[config.mk]
export PLATFORM = asap7
export DESIGN_NAME = addsub_block_accum
export DESIGN_NICKNAME = d
export VERILOG_FILES = /design/src/rtl/addsub_pkg.sv /design/src/rtl/addsub_block_accum.sv
export SDC_FILE = /design/constraint.sdc
export NUM_CORES = 1
export LEC_CHECK = 0
export ABC_AREA = 1
export BUFFER_PORTS_ARGS = -buffer_cell BUFx2_ASAP7_75t_R
export CAP_MARGIN = 20
export CORE_MARGIN = 1
export CORE_UTILIZATION = 62
export CORNER = BC
export CTS_BUF_LIST = BUFx2_ASAP7_75t_R BUFx4_ASAP7_75t_R BUFx8_ASAP7_75t_R
export CTS_CLUSTER_DIAMETER = 40
export CTS_CLUSTER_SIZE = 24
export DETAILED_ROUTE_END_ITERATION = 10
export HOLD_SLACK_MARGIN = 10.0
export PLACE_DENSITY_LB_ADDON = 0.05
export SLEW_MARGIN = 5
export SYNTH_ARGS = -nofsm -noshare
export SYNTH_HDL_FRONTEND = slang
export SYNTH_SLANG_ARGS = --single-unit
[constraint.sdc]
# times in ps, capacitances in fF
create_clock -name clk_i -period 495 [get_ports clk_i]
set_input_delay 49.5 -clock clk_i [delete_from_list [all_inputs] [get_ports clk_i]]
set_output_delay 49.5 -clock clk_i [all_outputs]
set_load 2 [all_outputs]
[src/rtl/addsub_pkg.sv]
// Shared definitions for the 4-bit add/subtract result stage and its block accumulator.
package addsub_pkg;

    localparam int DEFAULT_DATA_W = 4;

    typedef enum logic [1:0] {
        S_IDLE,
        S_ACCUM,
        S_HOLD
    } accum_state_e;

endpackage

[src/rtl/addsub_block_accum.sv]
// Collects fixed-length blocks of unsigned add/sub results and hands out one
// registered sum/min/max summary per block over a valid/ready handshake.
module addsub_block_accum
    import addsub_pkg::*;
#(
    parameter int DATA_W    = DEFAULT_DATA_W,
    parameter int BLOCK_LEN = 4
) (
    input  logic                                  clk_i,
    input  logic                                  rst_i,
    input  logic                                  clear_i,
    input  logic                                  in_valid_i,
    output logic                                  in_ready_o,
    input  logic [DATA_W-1:0]                     in_data_i,
    output logic                                  out_valid_o,
    input  logic                                  out_ready_i,
    output logic [DATA_W+$clog2(BLOCK_LEN)-1:0]   out_sum_o,
    output logic [DATA_W-1:0]                     out_min_o,
    output logic [DATA_W-1:0]                     out_max_o,
    output logic                                  busy_o
);

    localparam int ACC_W = DATA_W + $clog2(BLOCK_LEN);
    localparam int CNT_W = $clog2(BLOCK_LEN + 1);
    localparam logic [CNT_W-1:0] LAST_IDX = CNT_W'(BLOCK_LEN - 1);

    accum_state_e      state;
    logic [CNT_W-1:0]  count;
    logic [ACC_W-1:0]  sumAcc;
    logic [DATA_W-1:0] minAcc;
    logic [DATA_W-1:0] maxAcc;
    logic [ACC_W-1:0]  outSum;
    logic [DATA_W-1:0] outMin;
    logic [DATA_W-1:0] outMax;
    logic              inReady;
    logic              outValid;
    logic              busy;

    logic              accept;
    logic              firstSample;
    logic [ACC_W-1:0]  nextSum;
    logic [DATA_W-1:0] nextMin;
    logic [DATA_W-1:0] nextMax;

    // The first sample of a block seeds the accumulators instead of merging into stale values.
    always_comb begin
        accept      = in_valid_i && inReady;
        firstSample = (count == '0);
        nextSum     = ACC_W'(in_data_i);
        nextMin     = in_data_i;
        nextMax     = in_data_i;
        if (!firstSample) begin
            nextSum = sumAcc + ACC_W'(in_data_i);
            nextMin = (in_data_i < minAcc) ? in_data_i : minAcc;
            nextMax = (in_data_i > maxAcc) ? in_data_i : maxAcc;
        end
    end

    // Handshake outputs are registered alongside the state so no input reaches an output combinationally.
    always_ff @(posedge clk_i) begin
        if (rst_i) begin
            state    <= S_IDLE;
            count    <= '0;
            sumAcc   <= '0;
            minAcc   <= '0;
            maxAcc   <= '0;
            outSum   <= '0;
            outMin   <= '0;
            outMax   <= '0;
            inReady  <= 1'b1;
            outValid <= 1'b0;
            busy     <= 1'b0;
        end else if (clear_i) begin
            state    <= S_IDLE;
            count    <= '0;
            sumAcc   <= '0;
            minAcc   <= '0;
            maxAcc   <= '0;
            inReady  <= 1'b1;
            outValid <= 1'b0;
            busy     <= 1'b0;
        end else begin
            case (state)
                S_IDLE, S_ACCUM: begin
                    if (accept) begin
                        sumAcc <= nextSum;
                        minAcc <= nextMin;
                        maxAcc <= nextMax;
                        busy   <= 1'b1;
                        if (count == LAST_IDX) begin
                            state    <= S_HOLD;
                            count    <= '0;
                            outSum   <= nextSum;
                            outMin   <= nextMin;
                            outMax   <= nextMax;
                            outValid <= 1'b1;
                            inReady  <= 1'b0;
                        end else begin
                            state <= S_ACCUM;
                            count <= count + 1'b1;
                        end
                    end
                end
                S_HOLD: begin
                    if (out_ready_i) begin
                        state    <= S_IDLE;
                        outValid <= 1'b0;
                        inReady  <= 1'b1;
                        busy     <= 1'b0;
                    end
                end
                default: begin
                    state    <= S_IDLE;
                    count    <= '0;
                    outValid <= 1'b0;
                    inReady  <= 1'b1;
                    busy     <= 1'b0;
                end
            endcase
        end
    end

    assign in_ready_o  = inReady;
    assign out_valid_o = outValid;
    assign out_sum_o   = outSum;
    assign out_min_o   = outMin;
    assign out_max_o   = outMax;
    assign busy_o      = busy;

endmodule

* After elaboration in Yosys (flattened, before gate mapping) *
Cells that the tools add are included.
W data, S select, Z words.

cells by class
  add/subtract/negate cells = 2
  multiplexer cells = 22
  divide/modulo/power cells = 0
  shift operators = 0
  multiply operators = 0
  equality and inequality tests = 6
  bitwise logic cells = 2
  $lt $le $gt $ge = 2
  reduce and logical (&&, ||, !) cells = 10

operators by type and width
  cell                   count
  $mux W4                4
  $mux W1                7
  $add A6 B4 Y6          1
  $mux W2                3
  $mux W3                2
  $mux W6                1
  $ne A2 B2 Y1 const B   3
  $pmux W1 S2            3
  $pmux W3 S2            1
  $reduce_and A2 Y1      3
  $gt A4 B4 Y1           1
  $lt A4 B4 Y1           1
  $pmux W2 S2            1
  $reduce_and A4 Y1      1
  $reduce_or A2 Y1       2
  $add A3 B1 Y3 const B  1
  $eq A3 B2 Y1 const B   1
  $logic_not A3 Y1       1
  $reduce_and A3 Y1      1
  $eq A2 B1 Y1 const B   1
  $eq A2 B2 Y1 const B   1
  $logic_not A2 Y1       1
  $not A1 Y1             2
  $logic_and A1 B1 Y1    1

word-level totals
  bits in registers = 36
  logic and storage cells = 55
  input port bits = 9
  memory bits (read-only) = 0
  bits in writable memories = 0
  bits in latches = 0
  memories kept = 0

* Depth between registers and ports, before layout *
Gate-level depths: netlist of the first run.

  depth after elaboration = 4
  mapped depth = 9

* Worst setup path before layout of the first run *
OpenSTA, ideal clock, no wires.

  path type = input port to flip-flop
  from = in in_data_i[0]
  to = reg outSum[4] (netlist: out_sum_o[4])
  data required time = 479.9 ps
  arrival = 177.4 ps
  setup time = 15.1 ps
  buffers on the path = 0
  slack = 302.5 ps
  cell stages on the path = 8
  cells stage by stage = INVx1 -> NOR2x1 -> FAx1 -> NOR2x1 -> OAI21x1 -> XOR2x2 -> NAND2x1 -> AOI21x1

between the ends
  longest elaborated chain between the ends = 2

RTL lines
  what                  RTL line                  text
  from (decl)           addsub_block_accum.sv:14  input logic [DATA_W-1:0] in_data_i,
  $add A6 B4 Y6         addsub_block_accum.sv:53  nextSum = sumAcc + ACC_W'(in_data_i);
  $mux W6               addsub_block_accum.sv:52  if (!firstSample) begin
  to (signal assigned)  addsub_block_accum.sv:93  outSum <= nextSum;
  to (decl)             addsub_block_accum.sv:32  logic [ACC_W-1:0] outSum;

Every way passes these cells.
A chain may end at the register's enable or synchronous reset.

* Worst setup path in the final report of the first run *
  from = reg inReady (netlist: in_ready_o)
  to = reg outMax[2] (netlist: out_max_o[2])

between the ends
  longest elaborated chain between the ends = 2

RTL lines
  what                         RTL line                  text
  from (decl)                  addsub_block_accum.sv:35  logic inReady;
  from (signal assigned)       addsub_block_accum.sv:70  inReady <= 1'b1;
  from (signal assigned)       addsub_block_accum.sv:79  inReady <= 1'b1;
  from (signal assigned)       addsub_block_accum.sv:97  inReady <= 1'b0;
  $logic_and A1 B1 Y1          addsub_block_accum.sv:47  accept = in_valid_i && inReady;
  $reduce_and A4 Y1 (no line)  -
  to (signal assigned)         addsub_block_accum.sv:95  outMax <= nextMax;
  to (decl)                    addsub_block_accum.sv:34  logic [DATA_W-1:0] outMax;

Every way passes these cells.

==> impl_metrics.env, run 1 <==
export IMPL_status="complete, no violations"
export IMPL_cp_arrival_ps=281
export IMPL_p_per_area_mw_per_mm2=6610
export IMPL_crit_path_start_kind="flop"
export IMPL_syn_nets=252
export IMPL_htreeDepth=2
export IMPL_ys_types=27
export IMPL_ant_nets=0
export IMPL_hold_path_class="in -> reg"
export IMPL_initial_core_util_pct=63.9
export IMPL_fmax_mhz=3920
export IMPL_avgSynthCellArea_um2=0.122
export IMPL_diodes=0
export IMPL_path_buf_inv=2
export IMPL_vdd_ir_drop_max_mv=1.31
export IMPL_cts_root_buffer_cell="BUFx2"
export IMPL_io_buffers=25
export IMPL_areaGrowthSynthToFinish_pct=10.3
export IMPL_drc=0
export IMPL_utilization_pct=70.5
export IMPL_max_slew_worst_pin_slew_ps=117
export IMPL_grt_pass1_vias=1830
export IMPL_num_rows=25
export IMPL_cts_tree="built"
export IMPL_crit_top_cell="INVx3"
export IMPL_grt_max_degree=19
export IMPL_relSlewSlack_pct=63.4
export IMPL_pin_count=26
export IMPL_p_leak_uw=0.0193
export IMPL_drtIter0Drc=25
export IMPL_ys_seq_area_share_pct=35.5
export IMPL_grt_pass1_wl_um=859
export IMPL_critical_path_class="reg -> reg"
export IMPL_maxSlewViolCount=0
export IMPL_syn_cell_area_um2=29.6
export IMPL_die_area_um2=79.3
export IMPL_cts_path_max_buffers=2
export IMPL_netlist_instances=242
export IMPL_drt_total_wl_um=529
export IMPL_setup_viol=0
export IMPL_die_h_um=8.91
export IMPL_wire_per_inst_um=1.68
export IMPL_setup_tns_ps=0
export IMPL_clk_latency_ps=39
export IMPL_crit_chain="INVx3 -> NAND2x2 -> NOR2x2 -> AND3x1 -> INVx3 -> AO21x1 -> AOI21x1"
export IMPL_design_core_area_um2=46.3
export IMPL_vias=2030
export IMPL_setup_slack_ps=240
export IMPL_place_gp_congestion=0.524
export IMPL_synth_top_cell_area_share_pct=35.5
export IMPL_slowest_delay_ps=72
export IMPL_finalCritPeriodShare_pct=51.5
export IMPL_end_kind="flop"
export IMPL_clk_pin_slew_worst_paths_ps=27
export IMPL_cp_max_fo=18
export IMPL_timing_hold_violations_final=0
export IMPL_required_ps=521
export IMPL_final_nets=273
export IMPL_yosys_warnings=1
export IMPL_cts_resized=0
export IMPL_drtPass1Iterations=3
export IMPL_cts_buffers=5
export IMPL_fin_hold_ws_ps=37.5
export IMPL_hold_buffers=0
export IMPL_crit_slowest_cell="AND3x1"
export IMPL_grt_total_usage_pct=8.77
export IMPL_rsz0062_at_grt="no"
export IMPL_dp_slack_ps=240
export IMPL_period_needed_ps=255
export IMPL_post_drt_via_cell_ratio=6.46
export IMPL_cap_viol_max_count=0
export IMPL_crit_family="simple AND/OR/NAND/NOR gates"
export IMPL_gr_total_overflow=0
export IMPL_synth_area_leader_cell="DFFHQNx1"
export IMPL_final_layout_size_suffix_gt1_share_pct=26.9
export IMPL_die_x_um=8.91
export IMPL_clock_sinks=36
export IMPL_cts_setup_buffers=0
export IMPL_skew_ps=4.21
export IMPL_synthTopCellsByArea="DFFHQNx1 35%, AOI21x1 11%, AO21x1 8.3%"
export IMPL_dp_final_hpwl_um=414
export IMPL_ys_seq_elements=36
kinds of logic after synthesis:
group / Yosys count / share of synthesized area [%]
simple gates: 48 / 16.3
flops: 36 / 35.5
xor+xnor: 6 / 3.25
fa+ha+maj: 1 / 0.690
buf+inv: 58 / 10.4
compound gates: 93 / 33.9
path summary, 6_finish.rpt:
check | from | to | slack [ps] | cells after the start
hold / removal | rst_i | out_max_o[3] | 38 | 3
hold reg to reg | out_sum_o[1] | out_sum_o[1] | 40 | 1
setup reg to reg | in_ready_o | out_max_o[2] | 240 | 7
setup / recovery | in_ready_o | out_max_o[2] | 240 | 7
synth_stat cells:
library cell / n
FAx1: 1
INVx1: 42
OAI21x1: 15
NOR3x1: 1
OA211x2: 4
INVx3: 2
NOR2x2: 2
BUFx3: 3
INVx2: 3
OAI22x1: 2
AOI22x1: 2
AND2x2: 8
OA21x2: 11
AND3x1: 3
AO22x1: 1
NAND3x1: 5
AO21x1: 28
BUFx6f: 1
AOI21x1: 29
OA22x2: 1
NOR2x1: 10
XNOR2x2: 2
XOR2x2: 4
BUFx2: 7
NAND2x1: 18
NAND2x2: 1
DFFHQNx1: 36
area by class of cell:
type	count	area, um2
Clock buffer	7	0.612
Clock inverter	1	0.0875
Fill cell	258	13.6
Inverter	47	2.16
Multi-Input combinational cell	148	16.0
Sequential cell	36	10.5
Tap cell	50	1.46
Timing Repair Buffer	25	1.82
cells in the final DEF (no fill, tap or decap), types with 3 or more instances in the layout:
cell type / instances
AND2x2: 8
AND3x1: 3
AO21x1: 28
AOI21x1: 29
BUFx2: 31
DFFHQNx1: 36
INVx1: 42
INVx2: 3
NAND2x1: 18
NAND3x1: 5
NOR2x1: 10
OA211x2: 4
OA21x2: 11
OAI21x1: 15
XOR2x2: 4
power breakdown:
group	internal (uW)	switching, uW	leakage (uW)	total (uW)
sequential	112	3.02	0.00587	115
clock	26.6	38.0	0.000478	64.6
combinational	13.7	22.7	0.0129	36.4
stage by stage:
step | instances | instance area (um2) | power [uW]
after floorplan | 242 | 29.6 | 151
after global placement | 306 | 31.9 | 155
after detailed placement | 306 | 31.9 | 155
after CTS | 314 | 32.6 | 216
after global routing | 314 | 32.6 | 221
final | 314 | 32.6 | 216
routing by layer:
| metal | global-route usage, % | vias up | wire length (um) |
|---|---|---|---|
| M1 | - | 819 | - |
| M2 | 22.0 | 1069 | 223 |
| M3 | 15.7 | 120 | 236 |
| M4 | 2.26 | 22 | 51 |
| M5 | 2.91 | 0 | 17 |
| M6 | 0 | 0 | 0 |
| M7 | 0 | - | 0 |
flip-flops by register name (all words and copies together) (netlist names), 2 cells and up:
signal     count
maxAcc         4
state          2
minAcc         4
out_max_o      4
count          3
out_sum_o      6
out_min_o      4
sumAcc         6
worst reg2reg max path: cells and delay by family (launching register included):
family,cells,stage delay [ps]
flops,1,47
buf+inv,2,44
simple gates,3,115
compound gates,2,37
Power figures use the tool's default switching activity.
==> run 2: changes to the inputs <==
Settings changed: ABC_AREA 1 to 0, CORE_UTILIZATION 62 to 61.
Clock period 495 ps to 265 ps, I/O delays scaled along.
==> run 2 against run 1 <==
Effect of this change: global-route usage fell by 0.53 points; synthesized area increased by 8.0%; maximum frequency rose by 13%; via count increased by 18%; first-iteration DRC count grew 140%; sequential share of layout area decreased by 1.8 points; register-to-register slack got worse by 200 ps; count of clock-buffer cells in the layout is 1 higher; sequential cell count unchanged; critical path depth is 1 higher.
==> impl_metrics.env, run 2 <==
export IMPL_cp_max_fo=5
export IMPL_clock_sinks=36
export IMPL_p_per_area_mw_per_mm2=11100
export IMPL_final_layout_size_suffix_gt1_share_pct=41.5
export IMPL_synth_most_common_cell="INVx1"
export IMPL_final_nets=284
export IMPL_grt_max_degree=25
export IMPL_fin_cells=327
export IMPL_avgSynthCellArea_um2=0.124
export IMPL_cts_buffers=5
export IMPL_grt_pass1_vias=2100
export IMPL_diodes=0
export IMPL_status="complete, no violations"
export IMPL_cts_root_buffer_cell="BUFx2"
export IMPL_cp_num_cells=8
export IMPL_die_x_um=9.24
export IMPL_setup_slack_ps=39.7
export IMPL_die_h_um=9.24
export IMPL_n_fill_cell=276
export IMPL_relSlewSlack_pct=68.2
export IMPL_ys_seq_area_share_pct=32.8
export IMPL_period_needed_ps=225
export IMPL_drt_total_wl_um=566
export IMPL_skew_ps=2.83
export IMPL_reg2reg_slack_ps=40
export IMPL_grt_pass1_wl_um=926
export IMPL_syn_cell_area_um2=32.0
export IMPL_finalCritPeriodShare_pct=85.0
export IMPL_p_leak_uw=0.0226
export IMPL_required_ps=303
export IMPL_pin_count=26
export IMPL_htreeDepth=2
export IMPL_whs_path_depth=3
export IMPL_clk_latency_ps=38
export IMPL_async_flop_share_pct=0
export IMPL_ys_seq_elements=36
export IMPL_synth_area_leader_cell="DFFHQNx1"
export IMPL_max_slew_worst_pin_slew_ps=102
export IMPL_cap_viol_max_count=0
export IMPL_areaGrowthSynthToFinish_pct=8.08
export IMPL_gr_total_overflow=0
export IMPL_synth_main_ff_cell="DFFHQNx1"
export IMPL_num_rows=26
export IMPL_drtIter0Drc=59
export IMPL_design_core_area_um2=50.4
export IMPL_slowest_delay_ps=47
export IMPL_setup_viol=0
export IMPL_rsz0062_at_grt="no"
export IMPL_path_buf_inv=1
export IMPL_drc=0
export IMPL_synthTopCellsByArea="DFFHQNx1 33%, OA211x2 8.4%, OA21x2 5.4%"
export IMPL_final_common_cell="INVx1"
export IMPL_crit_slowest_cell="DFFHQNx1"
export IMPL_vias=2387
export IMPL_final_cell_mix="38 x INVx1, 36 x DFFHQNx1, 33 x BUFx2"
export IMPL_initial_core_util_pct=63.4
export IMPL_cp_arrival_ps=263
export IMPL_place_inst=318
export IMPL_post_drt_via_cell_ratio=7.30
export IMPL_dp_slack_ps=35.6
export IMPL_syn_nets=267
export IMPL_startpoint="sumAcc[0]"
export IMPL_ant_nets=0
export IMPL_die_area_um2=85.3
export IMPL_ys_types=42
export IMPL_yosys_warnings=1
export IMPL_setup_tns_ps=0
export IMPL_vdd_ir_drop_max_mv=2.46
export IMPL_grt_total_usage_pct=8.25
export IMPL_maxSlewViolCount=0
export IMPL_cts_path_max_buffers=2
export IMPL_io_buffers=25
export IMPL_critical_path_class="reg -> reg"
export IMPL_clk_pin_slew_worst_paths_ps=24
export IMPL_crit_top_cell="AND2x2"
export IMPL_hold_path_class="in -> reg"
export IMPL_hold_path_startpoint="rst_i"
export IMPL_ys_top_cells_by_count="38 x INVx1, 36 x DFFHQNx1, 23 x OA211x2"
export IMPL_dp_final_hpwl_um=407
export IMPL_synth_top_cell_area_share_pct=32.8
export IMPL_wire_per_inst_um=1.73
export IMPL_cts_resized=0
export IMPL_place_gp_congestion=0.544
export IMPL_crit_family="XOR/XNOR gates"
export IMPL_end_kind="flop"
export IMPL_crit_path_start_kind="flop"
export IMPL_crit_chain="INVx1 -> AND2x2 -> FAx1 -> XOR2x2 -> AND2x2 -> XNOR2x2 -> OR2x2 -> OA211x2"
export IMPL_netlist_instances=257
export IMPL_drtPass1Iterations=4
export IMPL_timing_hold_violations_final=0
export IMPL_r2r_start="sumAcc[0]"
export IMPL_fmax_mhz=4440
export IMPL_cts_tree="built"
export IMPL_r2r_cells=8
==> run 2: cell count changes after synthesis, sizes merged, moves of 9 or more <==
cell / delta
OAI21: -9
OA211: +19
AOI21: -27
AO21: -15
OR3: +11
==> run 2: cell families (layout without fill, tap and decap cells) <==
group           Yosys count  in the layout  synth area share (%)
buf+inv                  59             77                  11.1
simple gates             77             77                  24.0
fa+ha+maj                 6              6                  2.69
compound gates           76             76                  27.8
xor+xnor                  3              3                  1.51
flops                    36             36                  32.8
==> run 2: power breakdown <==
group	switching [uW]	internal, uW	leakage [uW]
clock network	66.4	51.9	0.000457
registers	4.29	207	0.00588
logic	31.5	22.7	0.0163
total	102	282	0.0226
==> run 2: path summary, 6_finish.rpt <==
kind | to
worst max-delay path | out_sum_o[2]
worst min-delay path | out_max_o[3]
worst max register to register | out_sum_o[2]
worst min register to register | out_max_o[3]
==> run 2: layout make-up <==
| class | count | area, um2 | share of cell area [%] |
|---|---|---|---|
| inverters | 40 | 1.78 | 5.15 |
| flip-flops and latches | 36 | 10.5 | 30.4 |
| repair buffers | 29 | 2.16 | 6.25 |
| clock buffers | 8 | 0.685 | 1.98 |
| multi-input cells | 162 | 17.9 | 51.8 |
| well taps | 52 | 1.52 | 4.39 |
==> run 2: per-stage QoR <==
step	instance area, um2	total power [uW]	util [%]	hold WS (ps)
2_1_floorplan	32.0	269	-	39.0
3_3_place_gp	33.8	273	67.0	40.5
3_5_place_dp	33.8	274	67.0	41.7
4_1_cts	34.5	385	68.5	14.8
5_1_grt	34.5	393	68.5	14.3
6_report	34.5	384	68.5	15.2
==> run 2: worst reg2reg max path, stage delays in order, from the launching register on <==
cell and delay, ps:
DFFHQNx1 47, INVx1 17, AND2x2 21, FAx1 27
XOR2x2 33, AND2x2 15, XNOR2x2 25, OR2x2 16
OA211x2 24
==> run 2: repair_timing <==
action / in CTS / in global routing
hold endpoints to repair: 1 / 0
hold buffers: 1 / 0
endpoints found under the setup margin: 0 / 0
setup buffers: 0 / 0
==> run 2: metal layers <==
layer  GRT usage (%)  vias up  wire [um]
M1                 -      934          -
M2              19.6     1303        235
M3              15.5      129        265
M4              2.76       21         52
M5              2.19        0         13
M6                 0        0          0
M7                 0        -          0
==> run 3: changes to the inputs <==
Settings changed: BUFFER_PORTS_ARGS -buffer_cell BUFx2_ASAP7_75t_R to -buffer_cell BUFx3_ASAP7_75t_R, CORE_ASPECT_RATIO from default to 0.8.
==> run 3 against run 2 <==
Effect of this change: sequential share of layout area is essentially flat; sequential cell count is the same; non-clock buffer count is the same; cell count shrank 2.1%; critical path depth is the same; sequential power is essentially flat; global-route usage grew 0.45 points; design area grew 0.13%; power shrank 4.9%; wire length grew 1.4%; combinational power grew 3.7%; register-to-register slack is essentially flat; critical path type unchanged; largest cell class unchanged; largest power group unchanged; highest routed layer unchanged.
==> impl_metrics.env, run 3 (same netlist as run 2, synthesis figures left out) <==
export IMPL_critical_path_class="reg -> reg"
export IMPL_hold_buffers=2
export IMPL_crit_slowest_cell="DFFHQNx1"
export IMPL_final_nets=284
export IMPL_end_kind="flop"
export IMPL_multi_input_area_um2=17.9
export IMPL_pin_count=26
export IMPL_wire_per_inst_um=1.79
export IMPL_final_area_um2=34.6
export IMPL_htreeDepth=2
export IMPL_diodes=0
export IMPL_relSlewSlack_pct=68.6
export IMPL_ant_nets=0
export IMPL_place_inst=311
export IMPL_hold_path_class="in -> reg"
export IMPL_regArea_um2=10.5
export IMPL_cts_path_max_buffers=2
export IMPL_m2_length_um=252
export IMPL_grt_pass1_vias=2071
export IMPL_grt_pass1_wl_um=947
export IMPL_timing_hold_violations_final=0
export IMPL_reg2reg_slack_ps=41
export IMPL_maxSlewViolCount=0
export IMPL_slowest_delay_ps=47
export IMPL_crit_top_cell="AND2x2"
export IMPL_design_core_area_um2=50.0
export IMPL_cts_setup_buffers=0
export IMPL_finalCritPeriodShare_pct=84.5
export IMPL_drt_total_wl_um=574
export IMPL_cp_arrival_ps=262
export IMPL_setup_viol=0
export IMPL_utilization_pct=69.2
export IMPL_drc=0
export IMPL_gr_total_overflow=0
export IMPL_place_gp_congestion=0.523
export IMPL_cts_resized=0
export IMPL_critPathCapture="out_sum_o[2]"
export IMPL_cp_max_fo=5
export IMPL_r2r_cells=8
export IMPL_die_h_um=8.47
export IMPL_io_buffers=25
export IMPL_path_buf_inv=1
export IMPL_num_rows=23
export IMPL_skew_ps=2.58
export IMPL_crit_path_start_kind="flop"
export IMPL_regToRegEndpoint="out_sum_o[2]"
export IMPL_die_area_um2=85.5
export IMPL_status="complete, no violations"
export IMPL_clock_sinks=36
export IMPL_n_fill_cell=287
export IMPL_drtIter0Drc=66
export IMPL_die_x_um=10.1
export IMPL_post_drt_via_cell_ratio=7.31
export IMPL_final_common_cell="INVx1"
export IMPL_fin_cells=320
export IMPL_grt_total_usage_pct=8.69
export IMPL_grt_max_degree=23
export IMPL_fmax_mhz=4470
export IMPL_vias=2339
export IMPL_routed_wl_m3_um=251
export IMPL_rsz0062_at_grt="no"
export IMPL_startpoint="sumAcc[0]"
export IMPL_routed_wl_m4_um=57
export IMPL_cts_tree="built"
export IMPL_clk_latency_ps=38
export IMPL_cts_root_buffer_cell="BUFx2"
export IMPL_initial_core_util_pct=64.0
export IMPL_p_leak_uw=0.0232
export IMPL_place_area_um2=33.9
export IMPL_crit_chain="INVx1 -> AND2x2 -> FAx1 -> XOR2x2 -> AND2x2 -> XNOR2x2 -> OR2x2 -> OA211x2"
export IMPL_final_cell_mix="38 x INVx1, 36 x DFFHQNx1, 26 x BUFx3"
export IMPL_r2r_start="sumAcc[0]"
export IMPL_areaGrowthSynthToFinish_pct=8.21
export IMPL_max_slew_worst_pin_slew_ps=100
export IMPL_clk_pin_slew_worst_paths_ps=24
export IMPL_setup_tns_ps=0
export IMPL_crit_family="XOR/XNOR gates"
export IMPL_cap_viol_max_count=0
export IMPL_cp_num_cells=8
export IMPL_final_layout_size_suffix_gt1_share_pct=41.2
export IMPL_p_per_area_mw_per_mm2=10600
export IMPL_dp_final_hpwl_um=417
export IMPL_required_ps=303
export IMPL_vdd_ir_drop_max_mv=3.72
export IMPL_period_needed_ps=224
export IMPL_cts_buffers=5
export IMPL_drtPass1Iterations=3
run 3: changes by cell type in the layout (fill, tap and decap cells not counted), sizes merged:
| cell | delta |
|---|---|
| BUF | -2 |
| INV | +1 |
run 3: layout make-up:
| cell class | count | area share, % |
|---|---|---|
| clock buffers | 6 | 1.26 |
| clock inverters | 1 | 0.169 |
| inverters | 40 | 5.14 |
| multi-input cells | 162 | 51.8 |
| flip-flops and latches | 36 | 30.4 |
| well taps | 46 | 3.88 |
| repair buffers | 29 | 7.42 |
run 3: tightest hold or removal path, stage by stage:
cell and delay, ps:
BUFx3 15, OR3x1 15, OAI21x1 7
run 3: worst min path at each step:
stage                 startpoint      endpoint  slack [ps]  depth (start not counted)
floorplan           out_max_o[3]  out_max_o[3]          39                          1
global placement    out_max_o[3]  out_max_o[3]          40                          1
detailed placement  out_max_o[3]  out_max_o[3]          41                          1
finish                   clear_i     maxAcc[2]          13                          3
global route             clear_i     maxAcc[2]          12                          3
CTS                      clear_i     maxAcc[2]          12                          3
run 3: metal layers:
metal | track usage, % | vias up | part of all wire [%]
M6 | 0 | 0 | 0
M7 | 0 | - | 0
M5 | 2.29 | 0 | 2.4
M4 | 2.84 | 21 | 9.9
M2 | 21.8 | 1268 | 44
M1 | - | 933 | -
M3 | 15.5 | 117 | 44
run 3: per-stage QoR:
step / total power, uW / hold WS, ps / setup WS (ps)
floorplan: 269 / 39.0 / 43.4
finish: 366 / 13.3 / 41.1
detailed placement: 275 / 40.5 / 37.1
CTS: 366 / 12.0 / 41.7
global placement: 275 / 40.2 / 39.2
global route: 374 / 11.7 / 36.4
run 3: power breakdown:
group | internal (uW) | leakage, uW | total [uW] | switching [uW]
combinational | 24.4 | 0.0170 | 56.3 | 31.9
clock | 31.6 | 0.000294 | 97.5 | 66.0
sequential | 207 | 0.00588 | 212 | 4.38
total | 263 | 0.0232 | 366 | 102
